--- src/rtl/spi_slave_interface.sv ---
// SPI slave: oversamples SCK/CS/MOSI on I_clk, receives and transmits bytes MSB-first
// in all four CPOL/CPHA modes, with a one-entry TX holding register and frame status pulses.
module spi_slave_interface #(
  parameter logic       C_CS_ACTIVE     = 1'b0,
  parameter logic [7:0] C_TX_DEFAULT    = 8'hFF,
  parameter logic       C_MISO_DEFLEVEL = 1'b0,
  parameter int         C_SYNC_STAGES   = 2
) (
  input  logic       I_clk,
  input  logic       I_rst_n,
  input  logic       I_cpol,
  input  logic       I_cpha,
  input  logic [7:0] I_tx_data,
  input  logic       I_tx_v,
  output logic       O_tx_ready,
  output logic       O_tx_underrun,
  output logic [7:0] O_rdata,
  output logic       O_rdata_v,
  output logic       O_frame_start,
  output logic       O_frame_end,
  output logic       O_frame_err,
  output logic       O_busy,
  input  logic       I_spi_sck,
  input  logic       I_spi_cs,
  input  logic       I_spi_mosi,
  output logic       O_spi_miso,
  output logic       O_spi_miso_oe
);

  typedef enum logic [1:0] {S_WAIT_IDLE, S_IDLE, S_ACTIVE} state_t;

  state_t                   state;
  logic [C_SYNC_STAGES-1:0] sck_sync, cs_sync, mosi_sync;
  logic                     sck_d;
  logic                     sck_s, cs_s, mosi_s, cs_act;
  logic                     sck_edge, lead, trail, sample_stb, shift_stb;
  logic                     cpol_q, cpha_q;
  logic [2:0]               bit_cnt;
  logic [7:0]               rx_sh;
  logic [6:0]               tx_sh;
  logic                     rdata_pend;
  logic [7:0]               hold_q;
  logic                     hold_full;
  logic [7:0]               tx_next;
  logic                     start, load_act, consume, write_en;

  // CS sync resets to the active level so a frame in progress at reset is
  // never mistaken for an idle bus.
  always_ff @(posedge I_clk) begin
    if (!I_rst_n) begin
      sck_sync  <= '0;
      cs_sync   <= {C_SYNC_STAGES{C_CS_ACTIVE}};
      mosi_sync <= '0;
      sck_d     <= 1'b0;
    end else begin
      sck_sync  <= {sck_sync[C_SYNC_STAGES-2:0], I_spi_sck};
      cs_sync   <= {cs_sync[C_SYNC_STAGES-2:0], I_spi_cs};
      mosi_sync <= {mosi_sync[C_SYNC_STAGES-2:0], I_spi_mosi};
      sck_d     <= sck_sync[C_SYNC_STAGES-1];
    end
  end

  assign sck_s      = sck_sync[C_SYNC_STAGES-1];
  assign cs_s       = cs_sync[C_SYNC_STAGES-1];
  assign mosi_s     = mosi_sync[C_SYNC_STAGES-1];
  assign cs_act     = (cs_s == C_CS_ACTIVE);
  assign sck_edge   = sck_s ^ sck_d;
  assign lead       = sck_edge && (sck_s != cpol_q);
  assign trail      = sck_edge && (sck_s == cpol_q);
  assign sample_stb = cpha_q ? trail : lead;
  assign shift_stb  = cpha_q ? lead : trail;

  assign tx_next  = hold_full ? hold_q : C_TX_DEFAULT;
  assign start    = (state == S_IDLE) && cs_act;
  // A shift strobe at bit count 0 is always a byte boundary: in CPHA=0 it is the
  // trailing edge after the 8th sample, in CPHA=1 the first leading edge of a byte.
  assign load_act = (state == S_ACTIVE) && cs_act && shift_stb && (bit_cnt == 3'd0);
  // CPHA=1 frames load on the first leading edge, so frame start must not consume.
  assign consume  = (start && !I_cpha) || load_act;
  // A write coinciding with a consume refills the register; the consume takes the old byte.
  assign write_en = I_tx_v && (!hold_full || consume);
  assign O_tx_ready = !hold_full;

  always_ff @(posedge I_clk) begin
    if (!I_rst_n) begin
      hold_q    <= '0;
      hold_full <= 1'b0;
    end else if (write_en) begin
      hold_q    <= I_tx_data;
      hold_full <= 1'b1;
    end else if (consume) begin
      hold_full <= 1'b0;
    end
  end

  always_ff @(posedge I_clk) begin
    if (!I_rst_n) begin
      state         <= S_WAIT_IDLE;
      cpol_q        <= 1'b0;
      cpha_q        <= 1'b0;
      bit_cnt       <= '0;
      rx_sh         <= '0;
      tx_sh         <= '0;
      rdata_pend    <= 1'b0;
      O_rdata       <= '0;
      O_rdata_v     <= 1'b0;
      O_frame_start <= 1'b0;
      O_frame_end   <= 1'b0;
      O_frame_err   <= 1'b0;
      O_tx_underrun <= 1'b0;
      O_busy        <= 1'b0;
      O_spi_miso    <= C_MISO_DEFLEVEL;
      O_spi_miso_oe <= 1'b0;
    end else begin
      O_rdata_v     <= rdata_pend;
      rdata_pend    <= 1'b0;
      O_frame_start <= 1'b0;
      O_frame_end   <= 1'b0;
      O_frame_err   <= 1'b0;
      O_tx_underrun <= consume && !hold_full;
      if (rdata_pend)
        O_rdata <= rx_sh;

      case (state)
        S_WAIT_IDLE: begin
          if (!cs_act)
            state <= S_IDLE;
        end

        S_IDLE: begin
          if (cs_act) begin
            cpol_q        <= I_cpol;
            cpha_q        <= I_cpha;
            bit_cnt       <= '0;
            O_frame_start <= 1'b1;
            O_spi_miso_oe <= 1'b1;
            O_busy        <= 1'b1;
            state         <= S_ACTIVE;
            if (!I_cpha) begin
              tx_sh      <= tx_next[6:0];
              O_spi_miso <= tx_next[7];
            end
          end
        end

        S_ACTIVE: begin
          if (!cs_act) begin
            O_frame_end   <= 1'b1;
            O_frame_err   <= (bit_cnt != 3'd0);
            O_spi_miso_oe <= 1'b0;
            O_spi_miso    <= C_MISO_DEFLEVEL;
            O_busy        <= 1'b0;
            state         <= S_IDLE;
          end else begin
            if (sample_stb) begin
              rx_sh   <= {rx_sh[6:0], mosi_s};
              bit_cnt <= bit_cnt + 3'd1;
              if (bit_cnt == 3'd7)
                rdata_pend <= 1'b1;
            end
            if (shift_stb) begin
              if (bit_cnt == 3'd0) begin
                tx_sh      <= tx_next[6:0];
                O_spi_miso <= tx_next[7];
              end else begin
                tx_sh      <= {tx_sh[5:0], 1'b0};
                O_spi_miso <= tx_sh[6];
              end
            end
          end
        end

        default: state <= S_WAIT_IDLE;
      endcase
    end
  end

endmodule

--- config.mk ---
export PLATFORM = ihp-sg13g2
export DESIGN_NAME = spi_slave_interface
export DESIGN_NICKNAME = d
export VERILOG_FILES = /design/src/rtl/spi_slave_interface.sv
export SDC_FILE = /design/constraint.sdc
export NUM_CORES = 1
export LEC_CHECK = 0
export ABC_AREA = 1
export CAP_MARGIN = 10
export CORE_AREA = 20 20 149 88
export CTS_CLUSTER_DIAMETER = 80
export DETAILED_ROUTE_END_ITERATION = 8
export DIE_AREA = 0 0 169 108
export DONT_BUFFER_PORTS = 1
export HOLD_SLACK_MARGIN = 0.06
export PLACE_DENSITY = 0.73
export SYNTH_ARGS = -nofsm -noshare
export SYNTH_HDL_FRONTEND = slang
export SYNTH_SLANG_ARGS = --single-unit
export TNS_END_PERCENT = 5
--- constraint.sdc ---
create_clock -name I_clk -period 3.4 [get_ports I_clk]
set_clock_uncertainty 0.15 [all_clocks]
set_input_delay 0.17 -clock I_clk [delete_from_list [all_inputs] [get_ports I_clk]]
set_output_delay 0.17 -clock I_clk [all_outputs]
set_load 0.05 [all_outputs]
# Word-level counts from Yosys, hierarchy flattened
# Index checks and enable logic that the tools add are counted.
dict set report word_totals {
  ff_bits 54
  latchBits 0
  ramBits 0
  rom_bits 0
  output_inout_bits 17
  mem_count 0
}
dict set report classes {
  add_sub_neg 1
  n_mul 0
  n_div 0
  order_cmp 0
  n_eq_ne 13
  shift 0
  muxes 30
  bitwise_logic 5
  reduce_logical 30
}
# cell count
set op_table {}
lappend op_table {{7-bit 2-to-1 mux} 5}
lappend op_table {{1-bit 2-to-1 mux} 14}
lappend op_table {{7-bit case mux with 2 select lines} 1}
lappend op_table {{2-bit != test (second input constant)} 6}
lappend op_table {{1-bit logical AND} 9}
lappend op_table {{3-bit 2-to-1 mux} 3}
lappend op_table {{3-bit AND reduction} 3}
lappend op_table {{8-bit 2-to-1 mux} 1}
lappend op_table {{2-bit AND reduction} 4}
lappend op_table {{4-bit AND reduction} 2}
lappend op_table {{3-bit case mux with 2 select lines} 1}
lappend op_table {{5-bit AND reduction} 1}
lappend op_table {{2-bit 2-to-1 mux} 2}
lappend op_table {{1-bit inverter} 4}
lappend op_table {{1-bit case mux with 2 select lines} 2}
lappend op_table {{2-bit case mux with 2 select lines} 1}
lappend op_table {{2-bit nonzero test} 2}
lappend op_table {{4-bit OR reduction} 1}
lappend op_table {{3-bit by 1-bit adder with 3-bit output (second input constant)} 1}
lappend op_table {{3-bit equality test (second input constant)} 1}
lappend op_table {{3-bit zero test} 1}
lappend op_table {{3-bit != test (second input constant)} 1}
lappend op_table {{3-bit nonzero test} 1}
lappend op_table {{2-bit by 1-bit equality test with 1-bit output (second input constant)} 1}
lappend op_table {{other kinds (9)} 11}

# Logic depth before layout (Yosys ltp)
# Gate-level depths: netlist (run 1).
dict set report depth {
  word_depth 9
  ltp_mapped 10
}

# Worst setup path before layout (run 1)
# No wires, ideal clock.
dict set report synth_path {
  path_type {register to register}
  from {reg sck_sync[1]}
  to {reg hold_q[1]}
  t_arrival_ns 0.976
  required_time_ns 3.130
  path_slack_ns 2.155
  path_stages_with_launch 10
  path_buffers 1
  synth_period_minus_slack_ns 1.245
  path_cell_list {dfrbpq_1 -> xor2_1 -> nand3_1 -> nand2_2 -> nand2_2 -> nand3_1 -> buf_4 -> nand2_2 -> nand2_1 -> nor2b_2}
}
dict set report synth_via {
  elab_chain_cells 8
}
# item line_no
set synth_rtl {}
lappend synth_rtl {{from (decl)} 33} ;# logic [C_SYNC_STAGES-1:0] sck_sync, cs_sync, mosi_sync;
lappend synth_rtl {{from (signal assigned)} 56} ;# sck_sync <= {sck_sync[C_SYNC_STAGES-2:0], I_spi_sck};
lappend synth_rtl {{1-bit bitwise XOR, or another cell as far along} 67} ;# assign sck_edge = sck_s ^ sck_d;
lappend synth_rtl {{1-bit logical AND, on equally long branches} {69, 68}}
lappend synth_rtl {{1-bit 2-to-1 mux (*)} 71} ;# assign shift_stb = cpha_q ? lead : trail;
lappend synth_rtl {{1-bit logical AND (*) (2 in series)} 77} ;# assign load_act = (state == S_ACTIVE) && cs_act && shift_stb && (bit_cnt == 3'd0);
lappend synth_rtl {{1-bit logical OR (*)} 79} ;# assign consume = (start && !I_cpha) || load_act;
lappend synth_rtl {{1-bit logical OR (*)} 81} ;# assign write_en = I_tx_v && (!hold_full || consume);
lappend synth_rtl {{1-bit logical AND (*)} 81}
lappend synth_rtl {{to (signal assigned)} 89} ;# hold_q <= I_tx_data;
lappend synth_rtl {{to (decl)} 42} ;# logic [7:0] hold_q;
# Mark *: on every way between the ends. The rest lies on a longest branch, timed or not.
# A chain may end at the register's enable or synchronous reset.

# Worst setup path in the final report (run 1)
dict set report layout_path {
  from {reg cs_sync[1]}
  to {reg hold_q[2]}
}
dict set report layout_via {
  elab_chain_cells 7
}
# item line_no
set layout_rtl {}
lappend layout_rtl {{from (decl)} 33}
lappend layout_rtl {{from (signal assigned)} 52} ;# cs_sync <= {C_SYNC_STAGES{C_CS_ACTIVE}};
lappend layout_rtl {{from (signal assigned)} 57} ;# cs_sync <= {cs_sync[C_SYNC_STAGES-2:0], I_spi_cs};
lappend layout_rtl {{1-bit inverter (no line) (*)} n/a}
lappend layout_rtl {{1-bit logical AND (3 in series)} 77}
lappend layout_rtl {{1-bit logical OR (*)} 79}
lappend layout_rtl {{1-bit logical OR (*)} 81}
lappend layout_rtl {{1-bit logical AND (*)} 81}
# Marks and branches as above.

==> results.yml, run 1 <==
global_route:
  grt_pass1_vias: 1892
  overflow: 0
  grt_pass1_wl_um: 10900
  grt_usage: 0.0505
  antenna_found_initial: 0
  grt_max_degree: 42
drt:
  wl_per_cell_um: 19.2
  dr.pass1.iters: 4
  drc: 0
  vias_per_cell: 5.15
  detailroute.via_count: 1839
  drtAntennaViolNets: 0
  wl_um: 6850
  drt-initial-drc-count: 105
yosys:
  synth_comb_area_leader: "simple AND/OR/NAND/NOR gates"
  synth_top_area_frac: 0.591
  synth_cells: 273
  synth_compound_area_frac: 0.154
  ys_types: 26
  synthTopCellsByArea: "dfrbpq_1 (59%), a21oi_1 (9.1%), o21ai_1 (5.5%), nand2_1 (5.3%), inv_1 (5.0%)"
  synthXorXnorAreaFrac: 0.00972
  netlist_area_mm2: 0.00448
  synth_seq_cells: 54
  synth_top_area_cell: "dfrbpq_1"
  synthMuxAreaShare: 0
  ys_warn_count: 1
  synth_seq_area_share: 0.591
  postSynthAreaPerCell_um2: 16.4
  synthSimpleGateAreaFrac: 0.155
place:
  pre_cts_ws_ns: 1.91
  portBuffers: 0
  gp_congestion: 0.494
  dpl.hpwl_um: 5100
  placedInstanceArea_mm2: 0.00480
timing:
  min_period_ns: 1.87
  slew_headroom: 0.829
  fin_crit_sh: 0.550
  slew_viol_final: 0
  fanout_violations: 0
  fin_tns_setup_ns: 0
  setup_violations: 0
  tightest_slew_ns: 0.430
  fmax_mhz: 534
  worst_slack_ns: 1.53
  finalHoldViolations: 0
  grt_setup_unrepaired: "false"
clock_tree:
  clk_path_buf_depth: 2
  cts.sinks: 54
  tritoncts: "built"
  cts_buffers: 9
  cts_setup_buffers: 0
  cts_resized: 0
  htreeDepth: 3
  root_buffer: "buf_4"
  cts.clk_slew.worst_paths_ns: 0.05
  cts_hold_buf: 18
  clock_latency_ns: 0.23
critical_path:
  crit_arrival_ns: 1.84
  start_kind: "flip-flop"
  worstPathRequired_ns: 3.37
  cp_max_fo: 8
  endpoint_kind: "flip-flop"
  path_class: "flip-flop to flip-flop"
min_path:
  hold_path_class: "flip-flop to flip-flop"
final_layout:
  antenna_cells: 0
  drive_above_1_share: 0.0784
  syn_to_final_growth_pct: 18.1
  nNetsFinal: 373
  stdcell_area_mm2: 0.00529
floorplanning:
  dieArea_mm2: 0.0183
  initial_core_util: 0.542
  die_h_um: 108
  rows: 17
  io_pins: 33
  n_tap_cell: 0
  coreArea_mm2: 0.00827
  die_x_um: 169
power:
  total_power_w: 0.00119
  power_density_mw_per_mm2: 225
  p_leak_nw: 210
  peakVddDrop_mv: 2.38
run_status:
  status: "finished clean"
run:
  cap_violations: 0
where the power goes:
group | switching (W) | internal, W
combinational | 0.0000416 | 0.0000350
clock | 0.000128 | 0.0000994
sequential | 0.00000801 | 0.000877
routing by layer:
metal | vias up | track usage | part of all wire | routed length, µm
Metal3 | 20 | 0.0826 | 0.43 | 2930
Metal4 | 0 | 0 | 0.012 | 80
Metal5 | - | 0 | 0 | 0
Metal2 | 791 | 0.124 | 0.56 | 3840
Metal1 | 1028 | - | - | -
flip-flops by register name (all words and copies together) (netlist names), 2 cells and up:
name       count
mosi_sync      2
hold_q         8
cs_sync        2
bit_cnt        3
tx_sh          7
state          2
sck_sync       2
rx_sh          8
O_rdata        8
Yosys cell counts:
master and n:
buf_1 9, nand2b_1 2, inv_2 3, nor2b_1 2, nand2_1 33, nor2b_2 8
dfrbpq_1 54, nand2b_2 1, a21o_1 1, a221oi_1 1, nor2_2 1, a21oi_1 45
nand3_1 14, xnor2_1 1, tiehi 1, nand2_2 4, buf_2 5, xor2_1 2
a22oi_1 1, buf_4 2, inv_1 41, nor2_1 7, nor3_2 1, nor3_1 6
o21ai_1 27, inv_4 1
layout by cell type (no fill, tap or decap), types with 6 or more instances in the layout:
| cell type | instances |
|---|---|
| buf_1 | 18 |
| nand2_1 | 33 |
| o21ai_1 | 27 |
| inv_1 | 43 |
| dlygate4sd3_1 | 18 |
| a21oi_1 | 45 |
| nor3_1 | 6 |
| nor2b_2 | 8 |
| nor2_1 | 7 |
| tiehi | 54 |
| buf_4 | 9 |
| dfrbpq_1 | 54 |
| nand3_1 | 14 |
worst paths after layout:
path,start,depth (start not counted),slack [ns],to
max,cs_sync[1],10,1.53,hold_q[2]
min,mosi_sync[0],2,0.11,mosi_sync[1]
min reg2reg,mosi_sync[0],2,0.11,mosi_sync[1]
max reg2reg,cs_sync[1],10,1.53,hold_q[2]
area by class of cell:
cell class / instances / area [µm²]
clock buffers: 9 / 131
clock inverters: 2 / 10.9
fillers: 423 / 2980
multi-input cells: 157 / 1430
tie cells: 54 / 392
repair buffers: 36 / 425
flip-flops and latches: 54 / 2650
inverters: 45 / 256
cell families after synthesis:
family	after synthesis
buffers and inverters	61
other	1
AND/OR/NAND/NOR	79
AO/OA/AOI/OAI	75
XOR/XNOR	3
flip-flops	54
critical path, cell delays in order (launching register included):
cell,delay (ns)
dfrbpq_1,0.21
inv_2,0.05
nand3_1,0.25
nor2_1,0.20
inv_2,0.07
nand3_1,0.09
buf_1,0.17
nand3_1,0.09
dlygate4sd3_1,0.40
nand2_1,0.05
nor2b_2,0.03
through the flow:
step                utilization  hold WS, ns  instances
floorplan                     -       0.0912        326
global placement          0.580       0.0943        320
detailed placement        0.580       0.0970        320
CTS                       0.633        0.113        349
global route              0.640        0.138        357
finish                    0.640        0.109        357
Power figures use the tool's default switching activity.
==> run 2, diff against run 1 <==
==> constraint.sdc (replaced) <==
create_clock -name I_clk -period 1.81 [get_ports I_clk]
set_clock_uncertainty 0.15 [all_clocks]
set_input_delay 0.0905 -clock I_clk [delete_from_list [all_inputs] [get_ports I_clk]]
set_output_delay 0.0905 -clock I_clk [all_outputs]
set_load 0.05 [all_outputs]
==> results.yml, run 2 (synthesis gave the netlist of run 1 again) <==
critical_path:
  start_kind: "flip-flop"
  cp_max_fo: 8
  crit_arrival_ns: 1.66
  path_class: "flip-flop to flip-flop"
  worstPathRequired_ns: 1.78
  endpoint_kind: "flip-flop"
  reg2reg_depth: 11
run_status:
  status: "finished clean"
power:
  p_leak_nw: 210
  power_density_mw_per_mm2: 422
  peakVddDrop_mv: 6.89
final_layout:
  final_cell_mix: "dfrbpq_1 (54), tiehi (54), a21oi_1 (45)"
  drive_above_1_share: 0.0808
  largestRegisters: "O_rdata: 8 flops, hold_q: 8 flops, rx_sh: 8 flops"
  nNetsFinal: 375
  antenna_cells: 0
  syn_to_final_growth_pct: 18.5
timing:
  fin_tns_setup_ns: 0
  finalHoldViolations: 0
  fmax_mhz: 594
  grt_setup_unrepaired: "false"
  min_period_ns: 1.68
  whs_ns: 0.103
  fin_crit_sh: 0.930
  setup_violations: 0
  slew_headroom: 0.833
  tightest_slew_ns: 0.419
  slew_viol_final: 0
  fanout_violations: 0
place:
  dpl.hpwl_um: 4870
  gp_congestion: 0.499
  portBuffers: 0
clock_tree:
  cts_setup_buffers: 0
  cts.clk_slew.worst_paths_ns: 0.05
  cts.sinks: 54
  clock_latency_ns: 0.23
  tritoncts: "built"
  htreeDepth: 3
  root_buffer: "buf_4"
  cts_buffers: 9
  clk_path_buf_depth: 2
global_route:
  grt_max_degree: 42
  grt_usage: 0.0511
  overflow: 0
  grt_pass1_wl_um: 10900
  grt_pass1_vias: 1862
  antenna_found_initial: 0
drt:
  dr.pass1.iters: 4
  drt-initial-drc-count: 90
  wl_per_cell_um: 18.9
  drc: 0
  wl_um: 6780
  vias_per_cell: 5.03
  detailroute.via_count: 1807
  drtAntennaViolNets: 0
floorplanning:
  io_pins: 33
  coreArea_mm2: 0.00827
  dieArea_mm2: 0.0183
  n_tap_cell: 0
  die_x_um: 169
  initial_core_util: 0.542
  rows: 17
  die_h_um: 108
run:
  cap_violations: 0
min_path:
  whs_path_depth: 2
  hold_path_class: "flip-flop to flip-flop"
run 2: cell types whose count changed in the layout (fill, tap and decap cells not counted):
cell   delta
buf_2     +1
buf_1     +1
run 2: path summary, 6_finish.rpt:
check                                start         end  slack (ns)
worst min-delay path            cs_sync[0]  cs_sync[1]        0.10
worst max-delay path              state[1]   hold_q[6]        0.13
worst min register to register  cs_sync[0]  cs_sync[1]        0.10
worst max register to register    state[1]   hold_q[6]        0.13
run 2: worst max-delay path, cell delays in order (launching register included):
cell           delay, ns
dfrbpq_1            0.22
inv_4               0.04
nor2_2              0.12
nand2_2             0.11
nor3_2              0.09
nand2_2             0.07
nand3_1             0.08
buf_2               0.14
nand3_1             0.07
dlygate4sd3_1       0.40
nand2_1             0.05
nor2b_2             0.03
run 2: timing repair:
action,CTS,global route
hold endpoints to repair,50,0
hold buffers,18,0
gates resized for setup,0,1
setup endpoints to repair,0,1
run 2: report_power, final:
| part | total, W | internal, W | switching (W) |
|---|---|---|---|
| clock network | 0.000432 | 0.000187 | 0.000245 |
| registers | 0.00166 | 0.00165 | 0.0000120 |
| logic | 0.000146 | 0.0000662 | 0.0000799 |
run 2: per-stage QoR:
stage,util,setup slack [ns],instance area [µm²],std cells,total power (W)
final,0.642,0.127,5310,359,0.00224
after global routing,0.642,0.0327,5310,359,0.00231
after CTS,0.635,0.0573,5250,352,0.00225
after detailed placement,0.583,0.430,4820,323,0.00179
after global placement,0.583,0.478,4820,323,0.00179
after floorplan,-,0.565,4860,326,0.00178
run 2: layer usage:
metal	share of wire	vias to the layer above	GRT usage	routed length, µm
Metal4	0.0096	0	0	65
Metal5	0	-	0	0
Metal1	-	1036	-	-
Metal3	0.44	12	0.0830	2980
Metal2	0.55	759	0.126	3740
run 2: layout make-up:
class / instances / area, µm²
clock buffer: 9 / 131
clock inverter: 2 / 10.9
fill: 419 / 2960
inverter: 45 / 256
multi-input combinational: 157 / 1430
sequential: 54 / 2650
tie: 54 / 392
timing repair buffer: 38 / 441
==> run 3, diff against run 2 <==
--- a/config.mk
+++ b/config.mk
@@ -7,13 +7,14 @@
 export LEC_CHECK = 0
 export ABC_AREA = 1
 export CAP_MARGIN = 10
-export CORE_AREA = 20 20 149 88
+export CORE_AREA = 20 20 155 91
 export CTS_CLUSTER_DIAMETER = 80
 export DETAILED_ROUTE_END_ITERATION = 8
-export DIE_AREA = 0 0 169 108
+export DIE_AREA = 0 0 175 111
 export DONT_BUFFER_PORTS = 1
 export HOLD_SLACK_MARGIN = 0.06
-export PLACE_DENSITY = 0.73
+export PLACE_DENSITY = 0.68
+export RECOVER_POWER = 50
 export SYNTH_ARGS = -nofsm -noshare
 export SYNTH_HDL_FRONTEND = slang
 export SYNTH_SLANG_ARGS = --single-unit
==> constraint.sdc (replaced) <==
create_clock -name I_clk -period 1.81 [get_ports I_clk]
set_clock_uncertainty 0.15 [all_clocks]
set_input_delay 0.0905 -clock I_clk [delete_from_list [all_inputs] [get_ports I_clk]]
set_output_delay 0.0905 -clock I_clk [all_outputs]
set_load 0.1 [all_outputs]
==> results.yml, run 3 (synthesis gave the netlist of run 1 again) <==
run:
  cap_violations: 0
floorplanning:
  initial_core_util: 0.490
  die_h_um: 111
  rows: 18
  die_x_um: 175
  n_tap_cell: 0
  dieArea_mm2: 0.0194
  io_pins: 33
  coreArea_mm2: 0.00914
critical_path:
  r2r_setup_slack_ns: 0.35
  timing.rr.end: "bit_cnt[2]"
  reg2reg_depth: 8
  endpoint: "bit_cnt[2]"
  worstPathRequired_ns: 1.77
  startpoint: "state[1]"
  start_kind: "flip-flop"
  reg2reg_from: "state[1]"
  slowest_delay_ns: 0.25
  crit_arrival_ns: 1.42
  path_class: "flip-flop to flip-flop"
  endpoint_kind: "flip-flop"
  cp_slowest_cell: "nand3_1"
  cp_max_fo: 7
  path_cells: "inv_4 -> nor2_2 -> nand2_2 -> inv_1 -> nand3_1 -> nand2_1 -> a21oi_1 -> nor3_1"
final_layout:
  nNetsFinal: 378
  final_cell_mix: "dfrbpq_1 (54), tiehi (54), a21oi_1 (45)"
  drive_above_1_share: 0.0746
  largestRegisters: "O_rdata: 8 flops, hold_q: 8 flops, rx_sh: 8 flops"
  fillers: 509
  syn_to_final_growth_pct: 18.8
  antenna_cells: 0
clock_tree:
  cts_setup_buffers: 0
  cts.clk_slew.worst_paths_ns: 0.05
  cts.sinks: 54
  cts_resized: 0
  clock_latency_ns: 0.24
  root_buffer: "buf_4"
  cts_hold_buf: 18
  tritoncts: "built"
  clk_path_buf_depth: 2
  htreeDepth: 3
  cts_buffers: 9
power:
  power_density_mw_per_mm2: 423
  p_leak_nw: 259
  peakVddDrop_mv: 6.39
run_status:
  status: "finished clean"
drt:
  wl_um: 7020
  wl_metal2_um: 3720
  vias_per_cell: 5.04
  metal3_length_um: 3240
  drt-initial-drc-count: 95
  dr.pass1.iters: 4
  wl_metal4_um: 60
  drc: 0
  drtAntennaViolNets: 0
  detailroute.via_count: 1824
  wl_per_cell_um: 19.4
timing:
  min_period_ns: 1.46
  slew_viol_final: 0
  fin_crit_sh: 0.809
  tightest_slew_ns: 0.818
  grt_setup_unrepaired: "false"
  slew_headroom: 0.674
  whs_ns: 0.108
  finalHoldViolations: 0
  fanout_violations: 0
  setup_violations: 0
  fmax_mhz: 683
  fin_tns_setup_ns: 0
global_route:
  grt_pass1_wl_um: 11600
  grt_max_degree: 42
  antenna_found_initial: 0
  grt_pass1_vias: 1917
  grt_usage: 0.0527
  overflow: 0
place:
  dpl.hpwl_um: 4850
  gp_congestion: 0.480
  portBuffers: 0
min_path:
  hold_path_class: "flip-flop to flip-flop"
[run 3: cell types whose count changed in the layout (fill, tap and decap cells not counted), sizes merged]
cell / before / now
buf: 29 / 32
[run 3: final cells by class]
cell class | instances | area (µm²) | share of cell area
Timing Repair Buffer | 41 | 461 | 0.0866
Inverter | 45 | 256 | 0.0481
Multi-Input combinational cell | 157 | 1430 | 0.268
Tie cell | 54 | 392 | 0.0736
Sequential cell | 54 | 2650 | 0.497
Clock inverter | 2 | 10.9 | 0.00205
Clock buffer | 9 | 131 | 0.0245
[run 3: how the worst min path moves through the flow]
stage / start / end / slack (ns) / cells past startpoint
after detailed placement: I_spi_sck / sck_sync[0] / 0.03 / 2
after global routing: I_rst_n / mosi_sync[0] / 0.11 / 3
final: mosi_sync[0] / mosi_sync[1] / 0.11 / 2
after global placement: I_spi_sck / sck_sync[0] / 0.03 / 2
after CTS: mosi_sync[0] / mosi_sync[1] / 0.11 / 2
after floorplan: I_spi_cs / cs_sync[0] / 0.02 / 2
[run 3: routing by layer]
layer | share of wire | track usage
Metal2 | 0.53 | 0.129
Metal3 | 0.46 | 0.0873
Metal4 | 0.0085 | 0
Metal5 | 0 | 0
[run 3: where the power goes]
group	internal [W]	switching, W
clock network	0.000187	0.000249
logic	0.0000662	0.0000870
registers	0.00165	0.0000152
[run 3: metrics by stage]
stage / setup slack, ns / power, W / instances / util / instance area, µm²
floorplan: 0.565 / 0.00179 / 326 / - / 4860
global placement: 0.363 / 0.00180 / 325 / 0.529 / 4830
detailed placement: 0.356 / 0.00180 / 325 / 0.529 / 4830
CTS: 0.133 / 0.00226 / 354 / 0.576 / 5270
global route: 0.141 / 0.00232 / 362 / 0.582 / 5320
finish: 0.345 / 0.00225 / 362 / 0.582 / 5320
[run 3: critical path, delay by kind of cell (launching register included)]
kind / cells / cell delay (ns)
AO/OA/AOI/OAI: 1 / 0.10
buffers and inverters: 2 / 0.10
flip-flops: 1 / 0.21
AND/OR/NAND/NOR: 5 / 0.78
